[config.mk]
export PLATFORM = ihp-sg13g2
export DESIGN_NAME = uart_tx_arbiter_flat
export DESIGN_NICKNAME = d
export VERILOG_FILES = /design/src/rtl/uart_tx_arbiter_if.sv /design/src/rtl/uart_tx_arbiter.sv /design/src/flat_wrapper.sv
export SDC_FILE = /design/constraint.sdc
export NUM_CORES = 1
export LEC_CHECK = 0
export BUFFER_PORTS_ARGS = -buffer_cell sg13g2_buf_4
export CORE_ASPECT_RATIO = 1.5
export CORE_UTILIZATION = 55
export CTS_CLUSTER_SIZE = 6
export DETAILED_ROUTE_END_ITERATION = 10
export PLACE_DENSITY = 0.84
export SETUP_SLACK_MARGIN = 0.02
export SYNTH_ARGS = -nofsm -noshare
export SYNTH_HDL_FRONTEND = slang
export SYNTH_SLANG_ARGS = --single-unit
[constraint.sdc]
create_clock -name clk -period 2.2 [get_ports clk]
set_input_delay 0.44 -clock clk [delete_from_list [all_inputs] [get_ports clk]]
set_output_delay 0.44 -clock clk [all_outputs]
set_load 0.005 [all_outputs]
[src/rtl/uart_tx_arbiter_if.sv]
// Byte-stream handshake bundle between the message clients, the UART transmit
// arbiter and the UART transmitter, plus the arbiter's status outputs.
interface uart_tx_arbiter_if #(
    parameter int NUM_REQ    = 4,
    parameter int DATA_WIDTH = 8
);
    logic [NUM_REQ-1:0]            req_valid;
    logic [NUM_REQ*DATA_WIDTH-1:0] req_data;
    logic [NUM_REQ-1:0]            req_last;
    logic [NUM_REQ-1:0]            req_ready;
    logic                          tx_valid;
    logic [DATA_WIDTH-1:0]         tx_data;
    logic                          tx_ready;
    logic [NUM_REQ-1:0]            grant;
    logic                          busy;
    logic                          timeout_pulse;

    // Environment side: clients and transmitter drive, arbiter outputs observed.
    modport master (
        output req_valid, req_data, req_last, tx_ready,
        input  req_ready, tx_valid, tx_data, grant, busy, timeout_pulse
    );

    // Arbiter side.
    modport slave (
        input  req_valid, req_data, req_last, tx_ready,
        output req_ready, tx_valid, tx_data, grant, busy, timeout_pulse
    );
endinterface

[src/rtl/uart_tx_arbiter.sv]
// Round-robin arbiter handing the shared UART transmit byte stream to one client
// for a whole message; an optional idle timeout reclaims a stalled grant.
module uart_tx_arbiter #(
    parameter int NUM_REQ        = 4,
    parameter int DATA_WIDTH     = 8,
    parameter int TIMEOUT_CYCLES = 50_000_000
) (
    input  logic             clk,
    input  logic             reset,
    uart_tx_arbiter_if.slave bus
);
    localparam int IDX_W = (NUM_REQ > 1) ? $clog2(NUM_REQ) : 1;

    localparam logic [0:0] ST_IDLE = 1'b0;
    localparam logic [0:0] ST_OWN  = 1'b1;

    logic [0:0]            r_state;
    logic [NUM_REQ-1:0]    r_grant;
    logic [IDX_W-1:0]      r_last_grant;
    logic                  r_timeout_pulse;

    logic                  w_found;
    logic [IDX_W-1:0]      w_winner;
    logic [NUM_REQ-1:0]    w_winner_oh;
    logic                  w_own_valid;
    logic                  w_own_last;
    logic [DATA_WIDTH-1:0] w_own_data;
    logic                  w_last_xfer;
    logic                  w_expire;

    // Rotating priority: indices above last_grant win first, then wrap to index 0.
    always_comb begin
        // NOTE: every combinational output gets a default before any branch, so no latch can form.
        w_found     = 1'b0;
        w_winner    = r_last_grant;
        w_winner_oh = '0;
        for (int i = 0; i < NUM_REQ; i++) begin
            if (!w_found && bus.req_valid[i] && (IDX_W'(i) > r_last_grant)) begin
                w_found  = 1'b1;
                w_winner = IDX_W'(i);
            end
        end
        for (int i = 0; i < NUM_REQ; i++) begin
            if (!w_found && bus.req_valid[i]) begin
                w_found  = 1'b1;
                w_winner = IDX_W'(i);
            end
        end
        for (int i = 0; i < NUM_REQ; i++) begin
            w_winner_oh[i] = (IDX_W'(i) == w_winner);
        end
    end

    // The registered one-hot grant steers the owner's lane; all zero while idle.
    always_comb begin
        w_own_valid = 1'b0;
        w_own_last  = 1'b0;
        w_own_data  = '0;
        for (int i = 0; i < NUM_REQ; i++) begin
            if (r_grant[i]) begin
                w_own_valid = bus.req_valid[i];
                w_own_last  = bus.req_last[i];
                w_own_data  = bus.req_data[i*DATA_WIDTH +: DATA_WIDTH];
            end
        end
    end

    assign w_last_xfer = w_own_valid && w_own_last && bus.tx_ready;

    // Reset blanks the handshake immediately, before the grant register clears.
    assign bus.tx_valid      = w_own_valid && !reset;
    assign bus.tx_data       = w_own_data;
    assign bus.req_ready     = reset ? '0 : (r_grant & {NUM_REQ{bus.tx_ready}});
    assign bus.grant         = r_grant;
    assign bus.busy          = (r_state == ST_OWN);
    assign bus.timeout_pulse = r_timeout_pulse;

    generate
        if (TIMEOUT_CYCLES > 0) begin : g_timeout
            localparam int CNT_W = $clog2(TIMEOUT_CYCLES + 1);
            logic [CNT_W-1:0] r_idle_cnt;

            // Expiry leaves OWN, so the counter stops at TIMEOUT_CYCLES-1 and never wraps.
            always_ff @(posedge clk) begin
                if (reset) begin
                    r_idle_cnt <= '0;
                end else if ((r_state != ST_OWN) || w_own_valid) begin
                    r_idle_cnt <= '0;
                end else if (!w_expire) begin
                    r_idle_cnt <= r_idle_cnt + CNT_W'(1);
                end
            end

            assign w_expire = (r_state == ST_OWN) && !w_own_valid &&
                              (r_idle_cnt == CNT_W'(TIMEOUT_CYCLES - 1));
        end else begin : g_no_timeout
            assign w_expire = 1'b0;
        end
    endgenerate

    always_ff @(posedge clk) begin
        // NOTE: clocked state uses non-blocking assignments only, so every reader sees pre-edge values.
        if (reset) begin
            r_state         <= ST_IDLE;
            r_grant         <= '0;
            r_last_grant    <= IDX_W'(NUM_REQ - 1);
            r_timeout_pulse <= 1'b0;
        end else begin
            r_timeout_pulse <= 1'b0;
            case (r_state)
                ST_IDLE: begin
                    if (w_found) begin
                        r_state      <= ST_OWN;
                        r_grant      <= w_winner_oh;
                        r_last_grant <= w_winner;
                    end
                end
                ST_OWN: begin
                    // A transfer clears the idle counter, so these two never coincide.
                    if (w_last_xfer || w_expire) begin
                        r_state         <= ST_IDLE;
                        r_grant         <= '0;
                        r_timeout_pulse <= w_expire;
                    end
                end
                default: begin
                    r_state <= ST_IDLE;
                    r_grant <= '0;
                end
            endcase
        end
    end
endmodule
[src/flat_wrapper.sv]
// flat-port wrapper written by rule: the top's interface ports become plain ports
module uart_tx_arbiter_flat 
#(
    parameter int NUM_REQ        = 4,
    parameter int DATA_WIDTH     = 8,
    parameter int TIMEOUT_CYCLES = 50_000_000
)
  (clk, reset, bus_req_valid, bus_req_data, bus_req_last, bus_tx_ready, bus_req_ready, bus_tx_valid, bus_tx_data, bus_grant, bus_busy, bus_timeout_pulse);
  uart_tx_arbiter_if #(.NUM_REQ(NUM_REQ), .DATA_WIDTH(DATA_WIDTH)) bus_i ();
  input  logic clk;
  input  logic reset;
  input wire logic [$bits(bus_i.req_valid)-1:0] bus_req_valid;
  input wire logic [$bits(bus_i.req_data)-1:0] bus_req_data;
  input wire logic [$bits(bus_i.req_last)-1:0] bus_req_last;
  input wire logic [$bits(bus_i.tx_ready)-1:0] bus_tx_ready;
  output wire logic [$bits(bus_i.req_ready)-1:0] bus_req_ready;
  output wire logic [$bits(bus_i.tx_valid)-1:0] bus_tx_valid;
  output wire logic [$bits(bus_i.tx_data)-1:0] bus_tx_data;
  output wire logic [$bits(bus_i.grant)-1:0] bus_grant;
  output wire logic [$bits(bus_i.busy)-1:0] bus_busy;
  output wire logic [$bits(bus_i.timeout_pulse)-1:0] bus_timeout_pulse;
  assign bus_i.req_valid = bus_req_valid;
  assign bus_i.req_data = bus_req_data;
  assign bus_i.req_last = bus_req_last;
  assign bus_i.tx_ready = bus_tx_ready;
  assign bus_req_ready = bus_i.req_ready;
  assign bus_tx_valid = bus_i.tx_valid;
  assign bus_tx_data = bus_i.tx_data;
  assign bus_grant = bus_i.grant;
  assign bus_busy = bus_i.busy;
  assign bus_timeout_pulse = bus_i.timeout_pulse;
  uart_tx_arbiter #(.NUM_REQ(NUM_REQ), .DATA_WIDTH(DATA_WIDTH), .TIMEOUT_CYCLES(TIMEOUT_CYCLES)) u_core (.clk(clk), .reset(reset), .bus(bus_i));
endmodule
==> out/metrics.yaml, run 1 <==
power_and_ir_drop:
  clkPwrFrac: 0.230
  p_leak_nw: 118
  sequentialPowerShare: 0.654
  switching_share: 0.166
  vdd.ir_drop.worst_uv: 4880
  cellPowerDensity_nw_per_um2: 255
  combPwrFrac: 0.116
  power.internal_mw: 1.09
  power_mw: 1.30
  p_switching_uw: 216
die:
  num_rows: 26
  n_tap_cell: 0
  fp.dieW_um: 103
  core_um2: 6600
  dieArea_um2: 14100
  pin_count: 62
  start_util: 0.576
  die_h_um: 137
logic_synthesis:
  synth.most_common_cell: "nor2_1"
  synth-warning-count: 1
  ys_seq_area_frac: 0.438
  synth_top_area_cell: "dfrbpq_1"
  synth_top_area_share: 0.438
  synthDistinctLibCells: 32
  syn_area_per_cell_um2: 15.0
  ys.flop_type: "dfrbpq_1"
  netlist_area_um2: 3800
  synth_area_leaders: "dfrbpq_1 44%, nor2_1 6.7%, a21oi_1 5.7%"
  syn_inst: 253
  ys_ff_latch: 34
  synth_commonest_cells: "35 x nor2_1, 34 x dfrbpq_1, 24 x a21oi_1"
detailed_routing:
  dr.pass1.iters: 4
  wirelength_um: 7450
  vias: 1938
  routedWlPerCell_um: 20.3
  ant_nets: 0
  drtIter0Drc: 99
  drc: 0
  vias_per_cell: 5.30
min_path:
  hp-class: "flip-flop to flip-flop"
  min_from: "u_core.g_timeout.r_idle_cnt[6]"
cts:
  clock_latency_ns: 0.22
  ctsHoldBuffers: 0
  post_cts.repair.setup_buffers: 0
  cts_tree: "done"
  htreeDepth: 3
  clock_path_buffers: 2
  cts-resized-gates: 0
  clock-sinks: 34
  cts_buffers: 9
  clkSlewWorstSetupHoldPaths_ns: 0.04
  clockRootBuffer: "buf_4"
sta:
  rsz0062_at_grt: "false"
  drv_fanout: 0
  period_minus_slack_ns: 1.68
  timing.hold.ws_ns: 0.312
  finalSetupViolCount: 0
  fmax_mhz: 594
  maxSlewHeadroom: 0.869
  finalCritPeriodShare: 0.765
  drv_slew: 0
  worst_pin_slew_ns: 0.330
  hold_viol: 0
  fin_worst_skew_ns: 0.00391
  finalSetupTns_ns: 0
  timing.final.ws_setup_ns: 0.517
critical_path:
  regToRegStartpoint: "u_core.bus.grant[1]"
  arrival_ns: 1.24
  startpoint: "u_core.bus.grant[2]"
  worst-endpoint-required_ns: 1.76
  path_class: "flip-flop to output port"
  start_kind: "flip-flop"
  cp-end-kind: "output port"
  worstPathMaxFanout: 8
finish:
  finalNetCount: 405
  multi_input_area_um2: 2020
  finalNonFillerCells: 366
  stdcell_area_um2: 5120
  n_fill_cell: 327
  drive_above_1_share: 0.219
  seqCellArea_um2: 1670
  area_growth_pct: 34.7
  final_util: 0.775
  antenna_cells: 0
place:
  dpl_worst_slack_ns: 0.463
  gp_congestion: 0.543
  hpwl_um: 6220
  dpl_cell_area_um2: 4960
  portBuffers: 61
  dp.cells: 351
global_routing:
  antenna_found_initial: 0
  grt_pass1_wl_um: 12100
  grt_pass1_vias: 1916
  grt_max_degree: 9
  grt_use_total: 0.0779
  metal3_usage: 0.112
  metal2_usage: 0.212
  use_metal4: 0
  grt.busiest_layer: "Metal2"
  overflow: 0
run:
  maxCapViolCount: 0
outcome:
  status: "finished, final reports clean"
[cell usage in the layout, fill, tap and decap left out]
cell type  count
nor2b_1       14
nand3b_1       1
xnor2_1       12
and2_1         8
a21oi_1       24
buf_4         70
xor2_1         9
a22oi_1        9
inv_1         14
a221oi_1       2
nand4_1        4
nor2b_2        1
dfrbpq_1      34
or3_2          1
nor3_1         5
buf_2          1
tiehi         34
nor3_2         1
a21o_1         2
nor4_1         7
and3_1         2
nand2_1       21
nand3_1        7
nor4_2         2
nand2b_2       1
mux2_1         4
and4_1         3
o21ai_1       14
buf_1         12
nand2b_1       9
nor2_2         1
and4_2         2
nor2_1        35
[final timing paths]
check | end | slack [ns] | depth (start not counted)
setup / recovery | bus_tx_data[3] | 0.52 | 6
hold / removal | u_core.g_timeout.r_idle_cnt[6] | 0.31 | 2
setup reg to reg | u_core.g_timeout.r_idle_cnt[6] | 0.72 | 6
hold reg to reg | u_core.g_timeout.r_idle_cnt[6] | 0.31 | 2
[flip-flops by register name, summed over array words and instances, names as in the netlist]
| register | count |
|---|---|
| u_core.r_last_grant | 2 |
| u_core.bus.busy | 1 |
| u_core.g_timeout.r_idle_cnt | 26 |
| u_core.bus.grant | 4 |
| u_core.bus.timeout_pulse | 1 |
[layout make-up]
cell class	count	share of cell area
Clock buffer	9	0.0255
Clock inverter	6	0.00638
Multi-Input combinational cell	201	0.394
Tie cell	34	0.0482
Timing Repair Buffer	74	0.192
Inverter	8	0.00851
Sequential cell	34	0.325
[per-layer routing]
layer | vias up | wire (µm) | part of all wire
Metal1 | 1091 | - | -
Metal2 | 823 | 4100 | 0.55
Metal3 | 24 | 3220 | 0.43
Metal4 | 0 | 120 | 0.016
Metal5 | - | 0 | 0
[logic make-up after synthesis]
kind of cell	share of synthesized area
AOI/OAI and AO/OA	0.131
xor gates and xnor gates	0.0802
buffers and inverters	0.0291
DFF	0.438
muxes	0.0191
other	0.00191
and+or+nand+nor	0.301
[power by group through the flow]
stage,Combinational (mW),Clock (mW),Sequential (mW)
after floorplan,0.0683,0,0.859
after global placement,0.147,0,0.861
after detailed placement,0.150,0,0.862
after CTS,0.150,0.307,0.852
after global routing,0.166,0.338,0.852
final,0.151,0.300,0.852
[worst max-delay path: stages, from the launching register on]
cell      delay [ns]
dfrbpq_1        0.26
buf_1           0.15
buf_1           0.14
buf_1           0.17
a21oi_1         0.09
o21ai_1         0.10
buf_4           0.12
No activity file was read; power rests on OpenSTA's default activity.
==> inputs of run 2 (changes only) <==
--- a/config.mk
+++ b/config.mk
@@ -7,10 +7,10 @@
 export LEC_CHECK = 0
 export BUFFER_PORTS_ARGS = -buffer_cell sg13g2_buf_4
 export CORE_ASPECT_RATIO = 1.5
-export CORE_UTILIZATION = 55
+export CORE_UTILIZATION = 49
 export CTS_CLUSTER_SIZE = 6
 export DETAILED_ROUTE_END_ITERATION = 10
-export PLACE_DENSITY = 0.84
+export PLACE_DENSITY = 0.79
 export SETUP_SLACK_MARGIN = 0.02
 export SYNTH_ARGS = -nofsm -noshare
 export SYNTH_HDL_FRONTEND = slang
==> constraint.sdc (replaced) <==
create_clock -name clk -period 1.5 [get_ports clk]
set_input_delay 0.3 -clock clk [delete_from_list [all_inputs] [get_ports clk]]
set_output_delay 0.3 -clock clk [all_outputs]
set_load 0.005 [all_outputs]
==> run 2 against run 1 <==
Compared with the run above: sequential power increased by 47%; critical path depth up 1; highest routed layer unchanged; combinational power is 54% higher; worst setup slack lost 0.38 ns; largest power group unchanged; global-route usage is 0.44 points lower; design area is 2.1% higher; first-iteration DRC count up 85%; die area increased by 8.5%; cell count up 2.7%.
==> out/metrics.yaml, run 2 (same netlist as run 1, synthesis figures left out) <==
outcome:
  status: "finished, final reports clean"
cts:
  clkSlewWorstSetupHoldPaths_ns: 0.04  # about the same
  clockRootBuffer: "buf_4"
  ctsHoldBuffers: 0  # unchanged
  htreeDepth: 3  # unchanged
  cts_buffers: 9  # unchanged
  clock_path_buffers: 2  # unchanged
  cts_tree: "done"
  clock-sinks: 34  # unchanged
  clock_latency_ns: 0.22  # about the same
min_path:
  min_from: "u_core.g_timeout.r_idle_cnt[6]"
  min_to: "u_core.g_timeout.r_idle_cnt[6]"
  hold_depth: 2  # unchanged
  hp-class: "flip-flop to flip-flop"
sta:
  hold_viol: 0  # unchanged
  finalSetupTns_ns: 0  # unchanged
  drv_fanout: 0  # unchanged
  fin_worst_skew_ns: 0.00449  # +0.000585 ns
  rsz0062_at_grt: "false"
  fmax_mhz: 736
  finalSetupViolCount: 0  # unchanged
  maxSlewHeadroom: 0.906  # +0.0370
  worst_pin_slew_ns: 0.237  # -0.0928 ns
  drv_slew: 0  # unchanged
  timing.hold.ws_ns: 0.305  # -0.00712 ns
  period_minus_slack_ns: 1.36
  finalCritPeriodShare: 0.906
finish:
  multi_input_area_um2: 2020  # unchanged
  n_fill_cell: 397  # +21%
  layout_commonest_cell: "buf_4"
  largest_register: "u_core.g_timeout.r_idle_cnt"
  largest_reg_flops: 26  # unchanged
  seqCellArea_um2: 1670  # +0.22%
  antenna_cells: 0  # unchanged
  final_util: 0.690  # -0.0847
  drive_above_1_share: 0.234  # +0.0155
  finalNetCount: 415  # +2.5%
  area_growth_pct: 37.5
  layout_common_cells: "71 x buf_4, 35 x nor2_1, 34 x tiehi"
  finalNonFillerCells: 376  # +2.7%
critical_path:
  cp-end-kind: "output port"
  regToRegStartpoint: "u_core.g_timeout.r_idle_cnt[13]"
  cp_slowest_cell: "dfrbpq_2"
  rr_worst_depth: 6  # unchanged
  worstPathMaxFanout: 8  # unchanged
  path_cells: "nor2b_2, buf_8, a22oi_1, nor2_1, a21oi_1, o21ai_1, buf_4"
  arrival_ns: 1.06  # -0.18 ns
  path_class: "flip-flop to output port"
  startpoint: "u_core.bus.grant[0]"
  r2r_end: "u_core.bus.grant[1]"
  slowest_delay_ns: 0.20  # -0.06 ns
  worst-endpoint-required_ns: 1.20  # -0.56 ns
  start_kind: "flip-flop"
  regToRegSetupSlack_ns: 0.19  # -0.53 ns
die:
  fp.dieW_um: 107  # +3.9%
  dieArea_um2: 15300  # +8.5%
  core_um2: 7570  # +15%
  num_rows: 28  # +7.7%
  n_tap_cell: 0  # unchanged
  start_util: 0.502  # -0.0734
  die_h_um: 143  # +4.4%
  pin_count: 62  # unchanged
global_routing:
  grt_pass1_vias: 1997  # +4.2%
  grt_max_degree: 9  # unchanged
  antenna_found_initial: 0  # unchanged
  grt_pass1_wl_um: 12400  # +2.0%
  grt_use_total: 0.0735  # -0.00436
  overflow: 0  # unchanged
detailed_routing:
  drc: 0  # unchanged
  wirelength_um: 7720  # +3.7%
  drtIter0Drc: 183  # +85%
  ant_nets: 0  # unchanged
  dr.pass1.iters: 4  # unchanged
  vias: 2019  # +4.2%
  routedWlPerCell_um: 20.5  # +0.97%
  vias_per_cell: 5.37  # +1.4%
power_and_ir_drop:
  power_mw: 1.93  # +48%
  cellPowerDensity_nw_per_um2: 369  # +45%
  switching_share: 0.169  # +0.00299
  p_switching_uw: 326  # +51%
  combPwrFrac: 0.121  # +0.005
  power.internal_mw: 1.60  # +47%
  sequentialPowerShare: 0.648  # -0.006
  vdd.ir_drop.worst_uv: 6180  # +27%
  clkPwrFrac: 0.231  # about the same
  p_leak_nw: 173  # +47%
place:
  hpwl_um: 6330  # +1.8%
  dp.cells: 355  # +1.1%
  gp_congestion: 0.436  # -20%
  portBuffers: 61  # unchanged
run:
  maxCapViolCount: 0  # unchanged
-- run 2: cell types whose count changed in the layout (fill, tap and decap cells not counted), sizes merged --
cell / before / now
buf: 83 / 93
-- run 2: per-stage QoR --
step / cell area, µm² / setup WS, ns
after global placement: 4990 / 0.167
after CTS: 5160 / 0.0507
final: 5230 / 0.141
after detailed placement: 4990 / 0.144
after global routing: 5230 / 0.0258
after floorplan: 4040 / 0.274
-- run 2: worst max path at each step --
| stage | cells after the start | end | slack [ns] |
|---|---|---|---|
| final | 7 | bus_tx_data[3] | 0.14 |
| after global routing | 7 | bus_tx_data[3] | 0.03 |
| after CTS | 6 | bus_tx_data[4] | 0.05 |
| after detailed placement | 6 | u_core.g_timeout.r_idle_cnt[25] | 0.14 |
| after global placement | 6 | u_core.g_timeout.r_idle_cnt[2] | 0.17 |
| after floorplan | 7 | u_core.g_timeout.r_idle_cnt[10] | 0.27 |
-- run 2: metal layers --
metal   up-vias  global-route usage  routed length, µm
Metal4        0                   0                179
Metal5        -                   0                  0
Metal2      865               0.201               4420
Metal1     1112                   -                  -
Metal3       42               0.104               3130
-- run 2: critical path, delay by kind of cell, from the launching register on --
family,cells,cell delay [ns]
buffers and inverters,2,0.22
DFF,1,0.20
AOI/OAI and AO/OA,3,0.22
and+or+nand+nor,2,0.20
-- run 2: area by class of cell --
cell class | count | area share
clock buffers | 9 | 0.0250
clock inverters | 6 | 0.00625
flip-flops and latches | 34 | 0.319
repair buffers | 84 | 0.208
multi-input cells | 201 | 0.386
inverters | 8 | 0.00833
tie cells | 34 | 0.0472
-- run 2: power by group through the flow --
stage	combinational (mW)	sequential (mW)	clock, mW
after CTS	0.226	1.25	0.456
after detailed placement	0.225	1.26	0
after floorplan	0.100	1.26	0
after global routing	0.256	1.25	0.501
final	0.233	1.25	0.446
after global placement	0.222	1.26	0
-- run 2: timing repair --
action / in CTS / in global routing
pin swaps: 0 / 3
resized for setup: 1 / 6
setup endpoints to repair: 8 / 12
setup buffers: 0 / 6
gates cloned: 0 / 0
==> inputs of run 3 (changes only) <==
--- a/config.mk
+++ b/config.mk
@@ -7,6 +7,7 @@
 export LEC_CHECK = 0
 export BUFFER_PORTS_ARGS = -buffer_cell sg13g2_buf_4
 export CORE_ASPECT_RATIO = 1.5
+export CORE_MARGIN = 20
 export CORE_UTILIZATION = 49
 export CTS_CLUSTER_SIZE = 6
 export DETAILED_ROUTE_END_ITERATION = 10
==> run 3 against run 2 <==
Compared with the run above: cell count stayed put; sequential cell count stayed put; global-route usage is 0.38 points lower; routed wire length is 3.7% higher; largest cell class unchanged.
==> out/metrics.yaml, run 3 (same netlist as run 1, synthesis figures left out) <==
global_routing:
  overflow: 0  # unchanged
  antenna_found_initial: 0  # unchanged
  grt_use_total: 0.0697  # -0.00379
  grt_pass1_wl_um: 12600  # +2.1%
  grt_pass1_vias: 2048  # +2.6%
  grt_max_degree: 9  # unchanged
finish:
  multi_input_area_um2: 2020  # unchanged
  finalNetCount: 415  # unchanged
  drive_above_1_share: 0.239  # +0.00532
  largest_reg_flops: 26  # unchanged
  n_fill_cell: 376  # -5.3%
  layout_common_cells: "71 x buf_4, 35 x nor2_1, 34 x tiehi"
  antenna_cells: 0  # unchanged
  largest_register: "u_core.g_timeout.r_idle_cnt"
  area_growth_pct: 37.6  # about the same
  layout_commonest_cell: "buf_4"
  seqCellArea_um2: 1670  # +0.11%
power_and_ir_drop:
  power_mw: 1.93  # about the same
  cellPowerDensity_nw_per_um2: 369  # about the same
  vdd.ir_drop.worst_uv: 3640  # -41%
  p_leak_nw: 157  # -9.7%
sta:
  finalCritPeriodShare: 0.913  # +0.00681
  drv_fanout: 0  # unchanged
  maxSlewHeadroom: 0.903  # -0.00277
  hold_viol: 0  # unchanged
  fin_worst_skew_ns: 0.00545  # +0.000962 ns
  finalSetupViolCount: 0  # unchanged
  fmax_mhz: 730  # -0.75%
  rsz0062_at_grt: "true"
  drv_slew: 0  # unchanged
  worst_pin_slew_ns: 0.244  # +0.00693 ns
  period_minus_slack_ns: 1.37  # +0.0102 ns
  finalSetupTns_ns: 0  # unchanged
place:
  hpwl_um: 6680  # +5.5%
  portBuffers: 61  # unchanged
  gp_congestion: 0.591  # +36%
cts:
  cts_buffers: 9  # unchanged
  clockRootBuffer: "buf_4"
  htreeDepth: 3  # unchanged
  clock_path_buffers: 2  # unchanged
  cts_tree: "done"
  clock-sinks: 34  # unchanged
  clock_latency_ns: 0.22  # about the same
  clkSlewWorstSetupHoldPaths_ns: 0.04  # about the same
critical_path:
  rr_worst_depth: 8  # +2
  path_cells: "buf_2, buf_1, a21oi_1, o21ai_1, buf_4"
  cp_slowest_cell: "dfrbpq_1"
  worstPathMaxFanout: 8  # unchanged
  path_class: "flip-flop to output port"
  worst-endpoint-required_ns: 1.20  # about the same
  regToRegStartpoint: "u_core.g_timeout.r_idle_cnt[8]"
  slowest_delay_ns: 0.27  # +0.07 ns
  regToRegSetupSlack_ns: 0.14  # -0.05 ns
  start_kind: "flip-flop"
  arrival_ns: 1.07  # about the same
  r2r_end: "u_core.g_timeout.r_idle_cnt[2]"
  cp-end-kind: "output port"
detailed_routing:
  routedWlPerCell_um: 21.3  # +3.7%
  vias: 2020  # +0.050%
  vias_per_cell: 5.37  # about the same
  wirelength_um: 8010  # +3.7%
  drtIter0Drc: 159  # -13%
  dr.pass1.iters: 4  # unchanged
  drc: 0  # unchanged
  ant_nets: 0  # unchanged
min_path:
  hold_depth: 2  # unchanged
  min_from: "reset"
  min_to: "u_core.r_last_grant[0]"
  hp-class: "input port to flip-flop"
die:
  n_tap_cell: 0  # unchanged
  num_rows: 27  # -3.6%
  pin_count: 62  # unchanged
  die_h_um: 148  # +3.5%
  dieArea_um2: 16500  # +8.3%
  core_um2: 7300  # -3.6%
  start_util: 0.521  # +0.0186
  fp.dieW_um: 112  # +4.7%
run:
  maxCapViolCount: 0  # unchanged
outcome:
  status: "finished, final reports clean"
-- run 3: cell count changes in the layout (fill, tap and decap cells not counted) --
cell,previous run,this run
buf_1,16,15
buf_2,5,6
dfrbpq_1,32,31
dfrbpq_2,2,3
-- run 3: through the flow --
stage                     area (µm²)  instances   util  hold WS, ns  setup WS, ns
after global placement          5010        359  0.687        0.292        0.0190
final                           5230        376  0.716        0.255         0.131
after global routing            5230        376  0.716        0.249        0.0115
after detailed placement        5010        359  0.687        0.289        0.0586
after CTS                       5180        374  0.709        0.249        0.0346
after floorplan                 4040        286      -        0.272         0.274
-- run 3: worst max-delay path by stage --
stage	slack (ns)	startpoint	end
after CTS	0.03	u_core.bus.grant[1]	bus_tx_data[3]
after global placement	0.02	u_core.g_timeout.r_idle_cnt[8]	u_core.g_timeout.r_idle_cnt[2]
after floorplan	0.27	bus_req_valid[1]	u_core.g_timeout.r_idle_cnt[10]
final	0.13	u_core.bus.grant[2]	bus_tx_data[3]
after detailed placement	0.06	bus_req_valid[1]	u_core.g_timeout.r_idle_cnt[16]
after global routing	0.01	u_core.bus.grant[2]	bus_tx_data[4]
-- run 3: routing by layer --
layer	wire, µm	track usage	up-vias
Metal5	0	0	-
Metal2	4380	0.188	870
Metal1	-	-	1108
Metal3	3350	0.100	42
Metal4	279	0.00235	0
-- run 3: critical path, delay by kind of cell, from the launching register on --
family / cells / cell delay (ns)
buf+inv: 3 / 0.39
flops: 1 / 0.27
compound gates: 2 / 0.19
-- run 3: layout make-up --
class | count | area share
multi-input cells | 201 | 0.386
flip-flops and latches | 34 | 0.320
repair buffers | 84 | 0.208
tie cells | 34 | 0.0472
clock buffers | 9 | 0.0250
inverters | 8 | 0.00833
clock inverters | 6 | 0.00625
-- run 3: what timing repair did --
action | in CTS | in global routing
pin swaps | 0 | 4
gates resized for setup | 1 | 10
setup buffers | 0 | 2
setup endpoints to repair | 8 | 17
hold buffers | 0 | 0
-- run 3: report_power, final --
group | internal (mW) | switching (mW) | total [mW]
Sequential | 1.24 | 0.0128 | 1.25
Clock | 0.231 | 0.216 | 0.448
Combinational | 0.131 | 0.0980 | 0.229
Total | 1.60 | 0.327 | 1.93
